--- config.mk ---
export PLATFORM = asap7
export DESIGN_NAME = pm_loader
export DESIGN_NICKNAME = d
export VERILOG_FILES = /design/src/rtl/pm_loader.sv
export SDC_FILE = /design/constraint.sdc
export NUM_CORES = 1
export LEC_CHECK = 0
export ABC_AREA = 1
export BUFFER_PORTS_ARGS = -buffer_cell BUFx2_ASAP7_75t_R
export CAP_MARGIN = 20
export CORE_ASPECT_RATIO = 0.5
export CORE_UTILIZATION = 30
export CORNER = BC
export DETAILED_ROUTE_END_ITERATION = 8
export GPL_TIMING_DRIVEN = 0
export PLACE_DENSITY = 0.57
export SLEW_MARGIN = 20
export SYNTH_ARGS = -nofsm -noshare
export SYNTH_HDL_FRONTEND = slang
export SYNTH_SLANG_ARGS = --single-unit
--- constraint.sdc ---
# times in ps, capacitances in fF
create_clock -name clk -period 370 [get_ports clk]
set_input_delay 55.5 -clock clk [delete_from_list [all_inputs] [get_ports clk]]
set_output_delay 55.5 -clock clk [all_outputs]
set_load 2 [all_outputs]
--- src/rtl/pm_loader.sv ---
// Boot-time loader: streams instruction words into program memory from address 0,
// optionally reads the image back and checks it (enable with `define PM_LOADER_VERIFY_EN).
`timescale 1ns/1ps
module pm_loader #(
    parameter int DEPTH = 32,
    parameter int WIDTH = 68
) (
    input  logic                       clk,
    input  logic                       rst,
    input  logic                       load_start,
    input  logic                       in_valid,
    output logic                       in_ready,
    input  logic [WIDTH-1:0]           in_inst,
    input  logic                       in_last,
    output logic [$clog2(DEPTH)-1:0]   address,
    output logic                       PM_wr,
    output logic                       PM_rd,
    output logic [WIDTH-1:0]           input_inst,
    input  logic [WIDTH-1:0]           inst,
    output logic                       busy,
    output logic                       load_done,
    output logic [$clog2(DEPTH):0]     load_count,
    output logic                       load_error,
    output logic [2:0]                 fsm_state
);
    localparam int AW = $clog2(DEPTH);
    localparam int CW = AW + 1;

    // Handshake: a beat transfers on a rising edge where in_valid && in_ready;
    // in_ready is high exactly while in LOAD and never depends on in_valid.

    typedef enum logic [2:0] {
        S_IDLE   = 3'd0,
        S_LOAD   = 3'd1,
        S_FLUSH  = 3'd2,
        S_VERIFY = 3'd3,
        S_DONE   = 3'd4
    } state_e;

    state_e state_q, state_d;

    logic             accept;
    logic             start;
    logic             final_beat;
    logic             cmp_q;
    logic [AW-1:0]    wr_ptr_q;
    logic [AW-1:0]    wr_addr_q;
    logic             pm_wr_q;
    logic [WIDTH-1:0] wr_data_q;
    logic [CW-1:0]    count_q;

    assign accept     = (state_q == S_LOAD) && in_valid;
    assign start      = ((state_q == S_IDLE) || (state_q == S_DONE)) && load_start;
    assign final_beat = in_last || (count_q == CW'(DEPTH - 1));

    always_ff @(posedge clk) begin
        if (rst) begin
            state_q <= S_IDLE;
        end else begin
            state_q <= state_d;
        end
    end

    always_comb begin
        state_d   = state_q;
        in_ready  = 1'b0;
        busy      = 1'b1;
        load_done = 1'b0;
        case (state_q)
            S_IDLE: begin
                busy = 1'b0;
                if (load_start) state_d = S_LOAD;
            end
            S_LOAD: begin
                in_ready = 1'b1;
                if (accept && final_beat) state_d = S_FLUSH;
            end
`ifdef PM_LOADER_VERIFY_EN
            S_FLUSH:  state_d = S_VERIFY;
            S_VERIFY: if (cmp_q) state_d = S_DONE;
`else
            S_FLUSH:  state_d = S_DONE;
            S_VERIFY: state_d = S_DONE;
`endif
            S_DONE: begin
                busy      = 1'b0;
                load_done = 1'b1;
                if (load_start) state_d = S_LOAD;
            end
            default: state_d = S_IDLE;
        endcase
    end

    // Write stage: the accepted word is presented to memory one cycle later.
    always_ff @(posedge clk) begin
        if (rst) begin
            wr_ptr_q  <= '0;
            wr_addr_q <= '0;
            pm_wr_q   <= 1'b0;
            wr_data_q <= '0;
            count_q   <= '0;
        end else begin
            pm_wr_q <= 1'b0;
            if (start) begin
                wr_ptr_q <= '0;
                count_q  <= '0;
            end else if (accept) begin
                pm_wr_q   <= 1'b1;
                wr_addr_q <= wr_ptr_q;
                wr_data_q <= in_inst;
                count_q   <= count_q + CW'(1);
                if (wr_ptr_q != AW'(DEPTH - 1)) wr_ptr_q <= wr_ptr_q + AW'(1);
            end
        end
    end

`ifdef PM_LOADER_VERIFY_EN
    logic [WIDTH-1:0] checksum_q;
    logic [WIDTH-1:0] readback_q;
    logic [AW-1:0]    rd_addr_q;
    logic             pm_rd_q;
    logic             rd_last_q;
    logic             rd_v1_q;
    logic             rd_last1_q;
    logic             error_q;

    always_ff @(posedge clk) begin
        if (rst || start) begin
            checksum_q <= '0;
            readback_q <= '0;
            rd_addr_q  <= '0;
            pm_rd_q    <= 1'b0;
            rd_last_q  <= 1'b0;
            rd_v1_q    <= 1'b0;
            rd_last1_q <= 1'b0;
            cmp_q      <= 1'b0;
            error_q    <= 1'b0;
        end else begin
            if (accept) checksum_q <= checksum_q ^ in_inst;

            // Reads start after FLUSH so the last write has already landed.
            if (state_q == S_FLUSH) begin
                pm_rd_q   <= 1'b1;
                rd_addr_q <= '0;
                rd_last_q <= (count_q == CW'(1));
            end else if (pm_rd_q && !rd_last_q) begin
                rd_addr_q <= rd_addr_q + AW'(1);
                rd_last_q <= ({1'b0, rd_addr_q} + CW'(2)) == count_q;
            end else begin
                pm_rd_q   <= 1'b0;
                rd_last_q <= 1'b0;
            end

            rd_v1_q    <= pm_rd_q;
            rd_last1_q <= pm_rd_q && rd_last_q;
            cmp_q      <= rd_v1_q && rd_last1_q;
            if (rd_v1_q) readback_q <= readback_q ^ inst;

            if ((state_q == S_VERIFY) && cmp_q) error_q <= (readback_q != checksum_q);
        end
    end

    assign PM_rd      = pm_rd_q;
    assign address    = pm_rd_q ? rd_addr_q : wr_addr_q;
    assign load_error = error_q;
`else
    logic unused_inst;
    assign unused_inst = ^inst;
    assign cmp_q       = 1'b0;
    assign PM_rd       = 1'b0;
    assign address     = wr_addr_q;
    assign load_error  = 1'b0;
`endif

    assign PM_wr      = pm_wr_q;
    assign input_inst = wr_data_q;
    assign load_count = count_q;
    assign fsm_state  = state_q;

endmodule

Word level (Yosys, flattened, before mapping)
Index checks and enable logic that the tools add are counted.
{ "totals": {"out_inout_bits": 88, "register_bits": 88, "in_bits": 141, "elab_cells": 36} }
{ "classes": {"eq_ne": 8, "n_mux": 7, "n_reduce_logical": 12, "n_bitwise": 1, "n_addsub": 2} }
{ "ops": {"columns": ["op", "count"], "rows": [
  ["3-bit case mux with 3 select lines", 1],
  ["6-bit by 1-bit adder with 6-bit output (second input constant)", 1],
  ["3-bit by 2-bit equality test with 1-bit output (second input constant)", 2],
  ["6-bit by 5-bit equality test with 1-bit output (second input constant)", 1],
  ["3-bit two-way mux", 2],
  ["2-bit AND reduction", 3],
  ["2-bit OR reduction", 3],
  ["5-bit by 1-bit adder with 5-bit output (second input constant)", 1],
  ["5-bit inequality test (second input constant)", 1],
  ["1-bit two-way mux", 4],
  ["2-bit by 1-bit inequality test with 1-bit output (second input constant)", 2],
  ["3-bit by 1-bit equality test with 1-bit output (second input constant)", 1],
  ["3-bit equality test (second input constant)", 1],
  ["1-bit logical AND", 3],
  ["3-bit logical NOT", 1],
  ["1-bit logical OR", 2],
  ["1-bit inverter", 1]
]} }

Depth between registers and ports, before layout
Gate-level depths: netlist of the first run.
{ "depth": {"depth_word": 5, "depth_mapped": 7, "ltp_nobuf": 7} }

Worst setup path before layout of the first run
Ideal clock, no wire load.
{ "synth_timing": {"path_type": "register to register", "start": "register state_q[2], in the netlist fsm_state[2]", "end": "register wr_addr_q[0], in the netlist address[0]", "t_arrival_ps": 161.9, "setup_time_ps": 15.3, "path_stages_with_launch": 8, "path_buffers": 1, "path_slack_ps": 192.7, "required_time_ps": 354.7, "period_less_slack_ps": 177.3, "cell_sequence": "DFFHQNx1 > NAND2x1 > NOR2x2 > NAND2x2 > INVx2 > BUFx3 > NAND2x2 > AND3x1"} }
{ "synth_between": {"elab_chain_cells": 5, "word_cells_on_any_way": 8, "classes_between": "eq/ne: 2; bitwise: 1; reduce/logical: 5"} }
{ "synth_lines": {"columns": ["item", "line_no", "rtl"], "rows": [
  ["start: declaration", "40", "state_e state_q, state_d;"],
  ["start signal: assignment", "60", "state_q <= state_d;"],
  ["3-bit equality test or 3-bit logical NOT (tied branches)", "53", "assign start = ((state_q == S_IDLE) || (state_q == S_DONE)) && load_start;"],
  ["1-bit logical OR", "53", null],
  ["1-bit logical AND", "53", null],
  ["1-bit inverter (no line)", null, null],
  ["2-bit AND reduction (no line) (*)", null, null],
  ["end signal: assignment", "109", "wr_addr_q <= wr_ptr_q;"],
  ["end: declaration", "47", "logic [AW-1:0] wr_addr_q;"]
]} }
Every way passes the cells marked *; elsewhere a longest branch is shown, timed or not.
A chain may end at the register's enable or synchronous reset.

Final worst setup path of the first run
{ "layout_timing": {"start": "register state_q[2], in the netlist fsm_state[2]", "end": "output port in_ready"} }
{ "layout_between": {"elab_chain_cells": 2} }
{ "layout_lines": {"columns": ["item", "line_no", "rtl"], "rows": [
  ["3-bit by 1-bit equality test with 1-bit output", "69", "case (state_q)"],
  ["1-bit two-way mux", "69", null],
  ["end: declaration", "12", "output logic in_ready,"]
]} }
No other way between the ends.

==> flow_metrics.tcl, run 1 <==
set metrics [dict create \
    status "finished, final reports clean" \
    grt_pass1_wl_microns 1920 \
    worstPathMaxFanout 5 \
    io_pins 229 \
    grt_max_degree 14 \
    dieHeight_microns 11.7 \
    synthToLayoutAreaGrowth_pct 27.2 \
    max_freq_mhz 4770 \
    diodes 0 \
    hpwl_microns 967 \
    setup_viol 0 \
    switching_share_pct 28.7 \
    finalCritPeriodShare_pct 56.6 \
    vias_per_cell 6.06 \
    mostFrequentLayoutCells "176 x BUFx2, 94 x INVx1, 88 x DFFHQNx1" \
    finalHoldViolCount 0 \
    clock_sinks 88 \
    wl_m3_microns 543 \
    synth_seq_cells 88 \
    pwr-share-seq_pct 50.2 \
    tritoncts "built" \
    slew_headroom_pct 83.3 \
    place_inst 658 \
    cts_made_buffers 9 \
    wirelength_m2_microns 446 \
    cts_resized 0 \
    grtUsageTotal_pct 6.05 \
    rows 35 \
    clock_path_buffers 2 \
    die-area_sq_um 251 \
    drtIter0Drc 42 \
    seq_area_frac_synth_pct 45.3 \
    required_ps 315 \
    switchingPower_uw 237 \
    syn_inst 430 \
    final_antenna_net_count 0 \
    fin_nets 740 \
    core_sq_um 183 \
    overflow 0 \
    cellLeakagePower_nw 39.4 \
    end_kind "output port" \
    numPortBuffers 157 \
    fp.dieW_microns 21.4 \
    path_class "reg2out" \
    routedWlPerCell_microns 1.78 \
    max-vdd-ir-drop_mv 2.84 \
    power_per_cell_area_mw_per_mm2 11500 \
    fin_skew_ps 2.68 \
    drc 0 \
    arrival_ps 154 \
    p_int_uw 590 \
    drive_gt1_share_pct 35.5 \
    synth_cell_types 20 \
    postCtsHoldBufs 0 \
    hold_class "in2reg" \
    yosys_warnings 1 \
    route.m4.wl_microns 84 \
    rsz0062_at_grt "false" \
    cts-root-buf "BUFx4" \
    cts_setup_buffers 0 \
    fin_crit_ps 210 \
    clkTransAtPathRegs_ps 22 \
    r2r_slack_ps 177 \
    worstSkewPairLatency_ps 48 \
    drt_first_pass_iters 3 \
    syn_area_sq_um 56.6 \
    maxCapViolations 0 \
    power_frac_clock_pct 29.8 \
    final_common_cell "BUFx2" \
    fin_tns_setup_ps 0 \
    routed_wl_microns 1200 \
    start_util_pct 30.9 \
    instances_no_fill 673 \
    vias 4079 \
    place_congestion 0.522 \
    grt_pass1_vias 4089 \
    drv_slew 0 \
    startpoint_type "flop" \
    combPwrFrac_pct 20.0 \
    worst_pin_slew_ps 53.5 \
    h-tree-depth 3 \
    synth_area_per_cell_sq_um 0.132 \
]
## cells by family after synthesis
family / after synthesis / share of synthesized area, %
AOI/OAI and AO/OA: 169 / 34.5
buffers and inverters: 123 / 11.3
DFF: 88 / 45.3
and+or+nand+nor: 43 / 7.10
xor gates and xnor gates: 6 / 1.70
other: 1 / 0.0772
## cell type report
cell class              count  area (sq um)
flip-flops and latches     88          25.7
multi-input cells         218          24.5
clock inverters             1        0.0729
tie cells                   2        0.0875
fillers                   941           111
plain buffers              28          2.25
repair buffers            157          11.4
inverters                  95          4.17
well taps                  70          2.04
clock buffers              14          1.81
## metal layers
metal / vias to the layer above / global-route usage [%] / share of wire, %
M1: 1679 / - / -
M2: 2052 / 12.2 / 37
M3: 211 / 11.4 / 45
M4: 137 / 2.73 / 7.0
M5: 0 / 3.48 / 10
M6: 0 / 0 / 0
M7: - / 0 / 0
## through the flow
| stage | setup WS (ps) | utilization [%] | hold slack [ps] | cell area (sq um) | power (mW) |
|---|---|---|---|---|---|
| floorplan | 193 | - | 35.1 | 56.7 | 0.536 |
| global placement | 176 | 38.3 | 35.9 | 70.2 | 0.598 |
| detailed placement | 175 | 38.3 | 36.2 | 70.2 | 0.598 |
| CTS | 157 | 39.3 | 16.8 | 72.1 | 0.836 |
| global route | 152 | 39.3 | 15.5 | 72.1 | 0.854 |
| finish | 160 | 39.3 | 18.0 | 72.1 | 0.827 |
## worst max-delay path, cell delays in order, from the launching register on
cell	delay (ps)
DFFHQNx1	48
NAND2x1	20
NOR2x2	17
BUFx2	21
## registers in the layout, indices dropped and copies added (netlist names)
name and count:
PM_wr 1, address 5, fsm_state 3, input_inst 68, load_count 6, wr_ptr_q 5
## cell usage after synthesis, drive strengths merged
| cell type | count | share of area [%] |
|---|---|---|
| AO21 | 6 | 0.93 |
| AND2 | 3 | 0.46 |
| OR2 | 1 | 0.15 |
| XOR2 | 6 | 1.7 |
| NOR2 | 14 | 2.3 |
| NOR3 | 1 | 0.28 |
| OAI21 | 77 | 16 |
| BUF | 28 | 4.0 |
| DFFHQN | 88 | 45 |
| INV | 95 | 7.4 |
| NAND2 | 20 | 3.3 |
| OR4 | 1 | 0.18 |
| TIELO | 1 | 0.077 |
| AND3 | 3 | 0.46 |
| AOI21 | 86 | 18 |
## worst paths after layout
check,start,to,cells past startpoint
worst max-delay path,fsm_state[2],in_ready,3
worst min-delay path,in_inst[42],input_inst[42],3
worst max register to register,fsm_state[2],wr_ptr_q[0],7
worst min register to register,input_inst[26],input_inst[26],1
## power by group through the flow
stage / combinational [mW] / sequential [mW] / clock, mW
finish: 0.165 / 0.415 / 0.246
floorplan: 0.108 / 0.428 / 0
global placement: 0.168 / 0.430 / 0
CTS: 0.169 / 0.416 / 0.252
global route: 0.175 / 0.417 / 0.262
detailed placement: 0.168 / 0.430 / 0
Note: power is estimated with default switching activity, not from simulation.
==> inputs of run 2 (changes only) <==
ABC_AREA = 0   (was 1)
PLACE_DENSITY = 0.6   (was 0.57)
clock period = 190 ps   (was 370 ps; I/O delays follow)
==> flow_metrics.tcl, run 2 <==
set metrics [dict create \
    drc 0 \
    cp_top_family "simple AND/OR/NAND/NOR gates" \
    startpoint_type "flop" \
    crit_slowest_cell "DFFHQNx2" \
    cellLeakagePower_nw 47.7 \
    slew_headroom_pct 85.8 \
    clock_path_buffers 2 \
    pwr-share-seq_pct 47.0 \
    worstPathMaxFanout 10 \
    dieHeight_microns 11.3 \
    grtUsageTotal_pct 6.37 \
    max-vdd-ir-drop_mv 5.47 \
    core_sq_um 171 \
    hold_class "in2reg" \
    cp_common_cell "BUFx6f" \
    diodes 0 \
    numPortBuffers 158 \
    start_util_pct 30.5 \
    grt_pass1_wl_microns 1860 \
    required_ps 237 \
    end_kind "flop" \
    power_frac_clock_pct 35.5 \
    wl_m3_microns 539 \
    combPwrFrac_pct 17.5 \
    synth_top_cells_by_area "DFFHQNx1 49%, OA211x2 16%, OR2x2 12%" \
    mostFrequentLayoutCells "179 x BUFx2, 88 x INVx1, 86 x DFFHQNx1" \
    drtIter0Drc 28 \
    fin_crit_ps 185 \
    drive_gt1_share_pct 63.1 \
    setup_viol 0 \
    path_class "reg2reg" \
    largest_reg_flops 68 \
    io_pins 229 \
    hpwl_microns 933 \
    synth_seq_cells 88 \
    finalHoldViolCount 0 \
    cts_made_buffers 9 \
    power_per_cell_area_mw_per_mm2 24200 \
    status "finished, final reports clean" \
    finalCritPeriodShare_pct 97.2 \
    cts-root-buf "BUFx4" \
    fin_skew_ps 3.41 \
    syn_inst 400 \
    slowest_delay_ps 54 \
    overflow 0 \
    p_int_mw 1.24 \
    worst_pin_slew_ps 45.6 \
    die-area_sq_um 234 \
    synthToLayoutAreaGrowth_pct 31.8 \
    grt_pass1_vias 3996 \
    synth_cell_types 26 \
    final_antenna_net_count 0 \
    vias_per_cell 6.09 \
    tritoncts "built" \
    final_common_cell "BUFx2" \
    switching_share_pct 25.2 \
    fin_nets 714 \
    path_cells "NAND2x2 -> OR3x2 -> BUFx6f -> BUFx6f -> OR2x2 -> OA211x2" \
    grt_max_degree 16 \
    worstSkewPairLatency_ps 49 \
    vias 3937 \
    critPathBufInv 2 \
    synth_commonest_cells "88 x DFFHQNx1, 88 x INVx1, 73 x OA211x2" \
    placed_cell_area_sq_um 65.6 \
    arrival_ps 232 \
    async_flop_share_pct 0 \
    place_congestion 0.535 \
    routed_wl_microns 1200 \
    nFillCells 890 \
    dr.max_layer_used "M5" \
    synthFlopType "DFFHQNx1" \
    yosys_warnings 1 \
    drt_first_pass_iters 4 \
    rsz0062_at_grt "false" \
    synth_area_per_cell_sq_um 0.130 \
    clock_sinks 88 \
    fin_hold_ws_ps 5.87 \
    design_area_sq_um 68.7 \
    total_power_mw 1.66 \
    seq_area_frac_synth_pct 49.3 \
    h-tree-depth 3 \
    rows 34 \
    clkTransAtPathRegs_ps 22 \
    synth_top_cell_area_share_pct 49.3 \
    routedWlPerCell_microns 1.86 \
    drv_slew 0 \
    switchingPower_uw 418 \
    syn_area_sq_um 52.1 \
    yosysTopAreaCell "DFFHQNx1" \
    max_freq_mhz 5410 \
    route.m4.wl_microns 73 \
    wirelength_m2_microns 471 \
    maxCapViolations 0 \
    fp.dieW_microns 20.6 \
]
==> run 2: worst paths after layout <==
check,end,cells past startpoint,slack [ps],startpoint
min,fsm_state[0],4,6,load_start
max,input_inst[13],6,5,fsm_state[1]
min reg2reg,address[4],1,43,wr_ptr_q[4]
max reg2reg,input_inst[13],6,5,fsm_state[1]
==> run 2: area by class of cell <==
cell class / count / area, sq um / share of cell area (%)
inverter: 89 / 3.92 / 5.71
clock inverter: 2 / 0.437 / 0.637
buffer: 27 / 2.35 / 3.42
tie: 2 / 0.0875 / 0.127
clock buffer: 14 / 2.26 / 3.29
tap: 68 / 1.98 / 2.89
sequential: 88 / 25.7 / 37.4
timing repair buffer: 161 / 11.8 / 17.1
multi-input combinational: 195 / 20.2 / 29.4
==> run 2: layer usage <==
metal / global-route usage, % / vias up
M7: 0 / -
M6: 0 / 0
M5: 3.36 / 0
M4: 2.60 / 137
M3: 12.5 / 219
M2: 12.9 / 1957
M1: - / 1624
==> run 2: kinds of logic after synthesis <==
group	after synthesis	share of synthesized area, %
flip-flops	88	49.3
buffers and inverters	116	12.0
XOR/XNOR	3	0.924
AO/OA/AOI/OAI	87	19.3
other	1	0.0840
AND/OR/NAND/NOR	105	18.3
==> run 2: worst reg2reg max path: stages (launching register included) <==
cell and delay [ps]:
DFFHQNx2 54, NAND2x2 15, OR3x2 33, BUFx6f 21, BUFx6f 17, OR2x2 18, OA211x2 24
==> run 2: power by group through the flow <==
stage / Sequential, mW / Combinational [mW] / Clock (mW)
3_3_place_gp: 0.809 / 0.290 / 0
2_1_floorplan: 0.807 / 0.184 / 0
3_5_place_dp: 0.809 / 0.290 / 0
4_1_cts: 0.781 / 0.292 / 0.599
6_report: 0.781 / 0.290 / 0.589
5_1_grt: 0.783 / 0.306 / 0.617
==> run 2: timing repair <==
item | CTS | global route
endpoints found under the hold margin | 3 | 0
hold buffers | 2 | 0
gates cloned | 0 | 0
setup buffers | 0 | 1
gates resized for setup | 3 | 1
setup endpoints to repair | 11 | 1
==> run 2: per-stage QoR <==
step	setup slack [ps]	utilization, %	std cells	TNS, ps
finish	5.32	40.3	646	0
global route	0.463	40.3	646	0
CTS	2.40	40.2	645	0
detailed placement	-5.66	38.5	627	-53.2
global placement	-5.81	38.5	627	-56.2
floorplan	13.9	-	401	0
==> inputs of run 3 (changes only) <==
ABC_AREA = 1   (was 0)
BUFFER_PORTS_ARGS = -buffer_cell BUFx4_ASAP7_75t_R   (was -buffer_cell BUFx2_ASAP7_75t_R)
CELL_PAD_IN_SITES_DETAIL_PLACEMENT = 0   (was default)
CELL_PAD_IN_SITES_GLOBAL_PLACEMENT = 1   (was default)
PLACE_DENSITY = 0.75   (was 0.6)
==> flow_metrics.tcl, run 3 (synthesis results as in run 1) <==
set metrics [dict create \
    io_pins 229 \
    grt_max_degree 15 \
    fp.dieW_microns 21.4 \
    numPortBuffers 157 \
    start_util_pct 30.9 \
    rsz0062_at_grt "false" \
    largest_reg_flops 68 \
    fin_hold_ws_ps 2.43 \
    routed_wl_microns 1290 \
    path_class "reg2out" \
    power_per_cell_area_mw_per_mm2 21600 \
    rows 35 \
    instances_no_fill 749 \
    required_ps 162 \
    total_power_mw 1.78 \
    fin_crit_ps 182 \
    synthToLayoutAreaGrowth_pct 45.9 \
    arrival_ps 154 \
    fin_nets 815 \
    drtIter0Drc 34 \
    cp-endpoint "in_ready" \
    clkTransAtPathRegs_ps 21 \
    finalCritPeriodShare_pct 95.8 \
    mostFrequentLayoutCells "166 x BUFx4, 94 x INVx1, 88 x DFFHQNx1" \
    cts_resized 0 \
    routedWlPerCell_microns 1.72 \
    reg2reg_to "wr_ptr_q[0]" \
    worstPathMaxFanout 6 \
    setup_viol 0 \
    dieHeight_microns 11.7 \
    h-tree-depth 3 \
    hpwl_microns 1010 \
    grt_pass1_vias 4557 \
    place_inst 658 \
    startpoint "fsm_state[1]" \
    vias 4411 \
    overflow 0 \
    final_antenna_net_count 0 \
    diodes 0 \
    wl_m3_microns 612 \
    placed_cell_area_sq_um 74.8 \
    end_kind "output port" \
    die-area_sq_um 251 \
    clock_sinks 88 \
    route.m4.wl_microns 76 \
    startpoint_type "flop" \
    r2r_slack_ps 10 \
    final_common_cell "BUFx4" \
    status "finished, final reports clean" \
    design_area_sq_um 82.7 \
    hold_class "in2reg" \
    wirelength_m2_microns 483 \
    cts_made_buffers 9 \
    finalHoldViolCount 0 \
    max-vdd-ir-drop_mv 5.96 \
    drive_gt1_share_pct 42.6 \
    rr_startpoint "fsm_state[1]" \
    grtUsageTotal_pct 6.53 \
    drt_first_pass_iters 3 \
    place_congestion 0.544 \
    worstSkewPairLatency_ps 49 \
    slew_headroom_pct 81.8 \
    clock_path_buffers 2 \
    drv_slew 0 \
    r2r_cells 7 \
    maxCapViolations 0 \
    cts-root-buf "BUFx4" \
    fin_skew_ps 3.58 \
    worst_pin_slew_ps 58.1 \
    max_freq_mhz 5490 \
    tritoncts "built" \
    core_sq_um 183 \
    cellLeakagePower_nw 48.8 \
    drc 0 \
    vias_per_cell 5.89 \
    grt_pass1_wl_microns 2120 \
]
## run 3: worst min-delay path by stage
stage	start	endpoint	slack, ps	cells past startpoint
floorplan	in_inst[40]	input_inst[40]	31	2
global placement	input_inst[36]	input_inst[36]	36	1
detailed placement	input_inst[36]	input_inst[36]	36	1
CTS	in_valid	fsm_state[1]	0.1	3
global route	in_valid	fsm_state[1]	0.009	3
finish	in_valid	fsm_state[1]	2	3
## run 3: cell type report
cell class	count	area, sq um
fill	976	101
sequential	88	25.7
multi-input combinational	219	24.6
timing repair buffer	231	21.5
inverter	95	4.17
clock buffer	15	2.26
buffer	28	2.25
tap	70	2.04
clock inverter	1	0.102
tie	2	0.0875
## run 3: worst max-delay path: stages (launching register included)
cell	delay [ps]
DFFHQNx1	45
NAND2x1	16
NOR2x2	17
BUFx4	26
## run 3: metal layers
layer	part of all wire, %	up-vias	global-route usage (%)
M1	-	1831	-
M2	38	2220	13.4
M3	48	215	13.4
M4	5.9	145	2.07
M5	8.9	0	3.03
M6	0	0	0
M7	0	-	0
## run 3: per-stage QoR
stage	utilization, %	setup WS [ps]	setup TNS, ps
3_5_place_dp	40.8	-1.08	-3.74
5_1_grt	45.1	0.828	0
4_1_cts	45.0	0.132	0
2_1_floorplan	-	12.7	0
6_report	45.1	7.98	0
3_3_place_gp	40.8	-0.513	-1.82
## run 3: power by group
part           switching (mW)  leakage (nW)  internal (mW)
clock network           0.251          2.03          0.307
logic                   0.200          32.3          0.216
registers              0.0369          14.4          0.771
total                   0.488          48.8           1.29
## run 3: repair_timing
| action | CTS | global route |
|---|---|---|
| endpoints found under the hold margin | 69 | 0 |
| setup buffers | 2 | 3 |
| hold buffers | 69 | 0 |
| setup endpoints to repair | 2 | 36 |
| cloned | 1 | 0 |
| pin swaps | 1 | 1 |
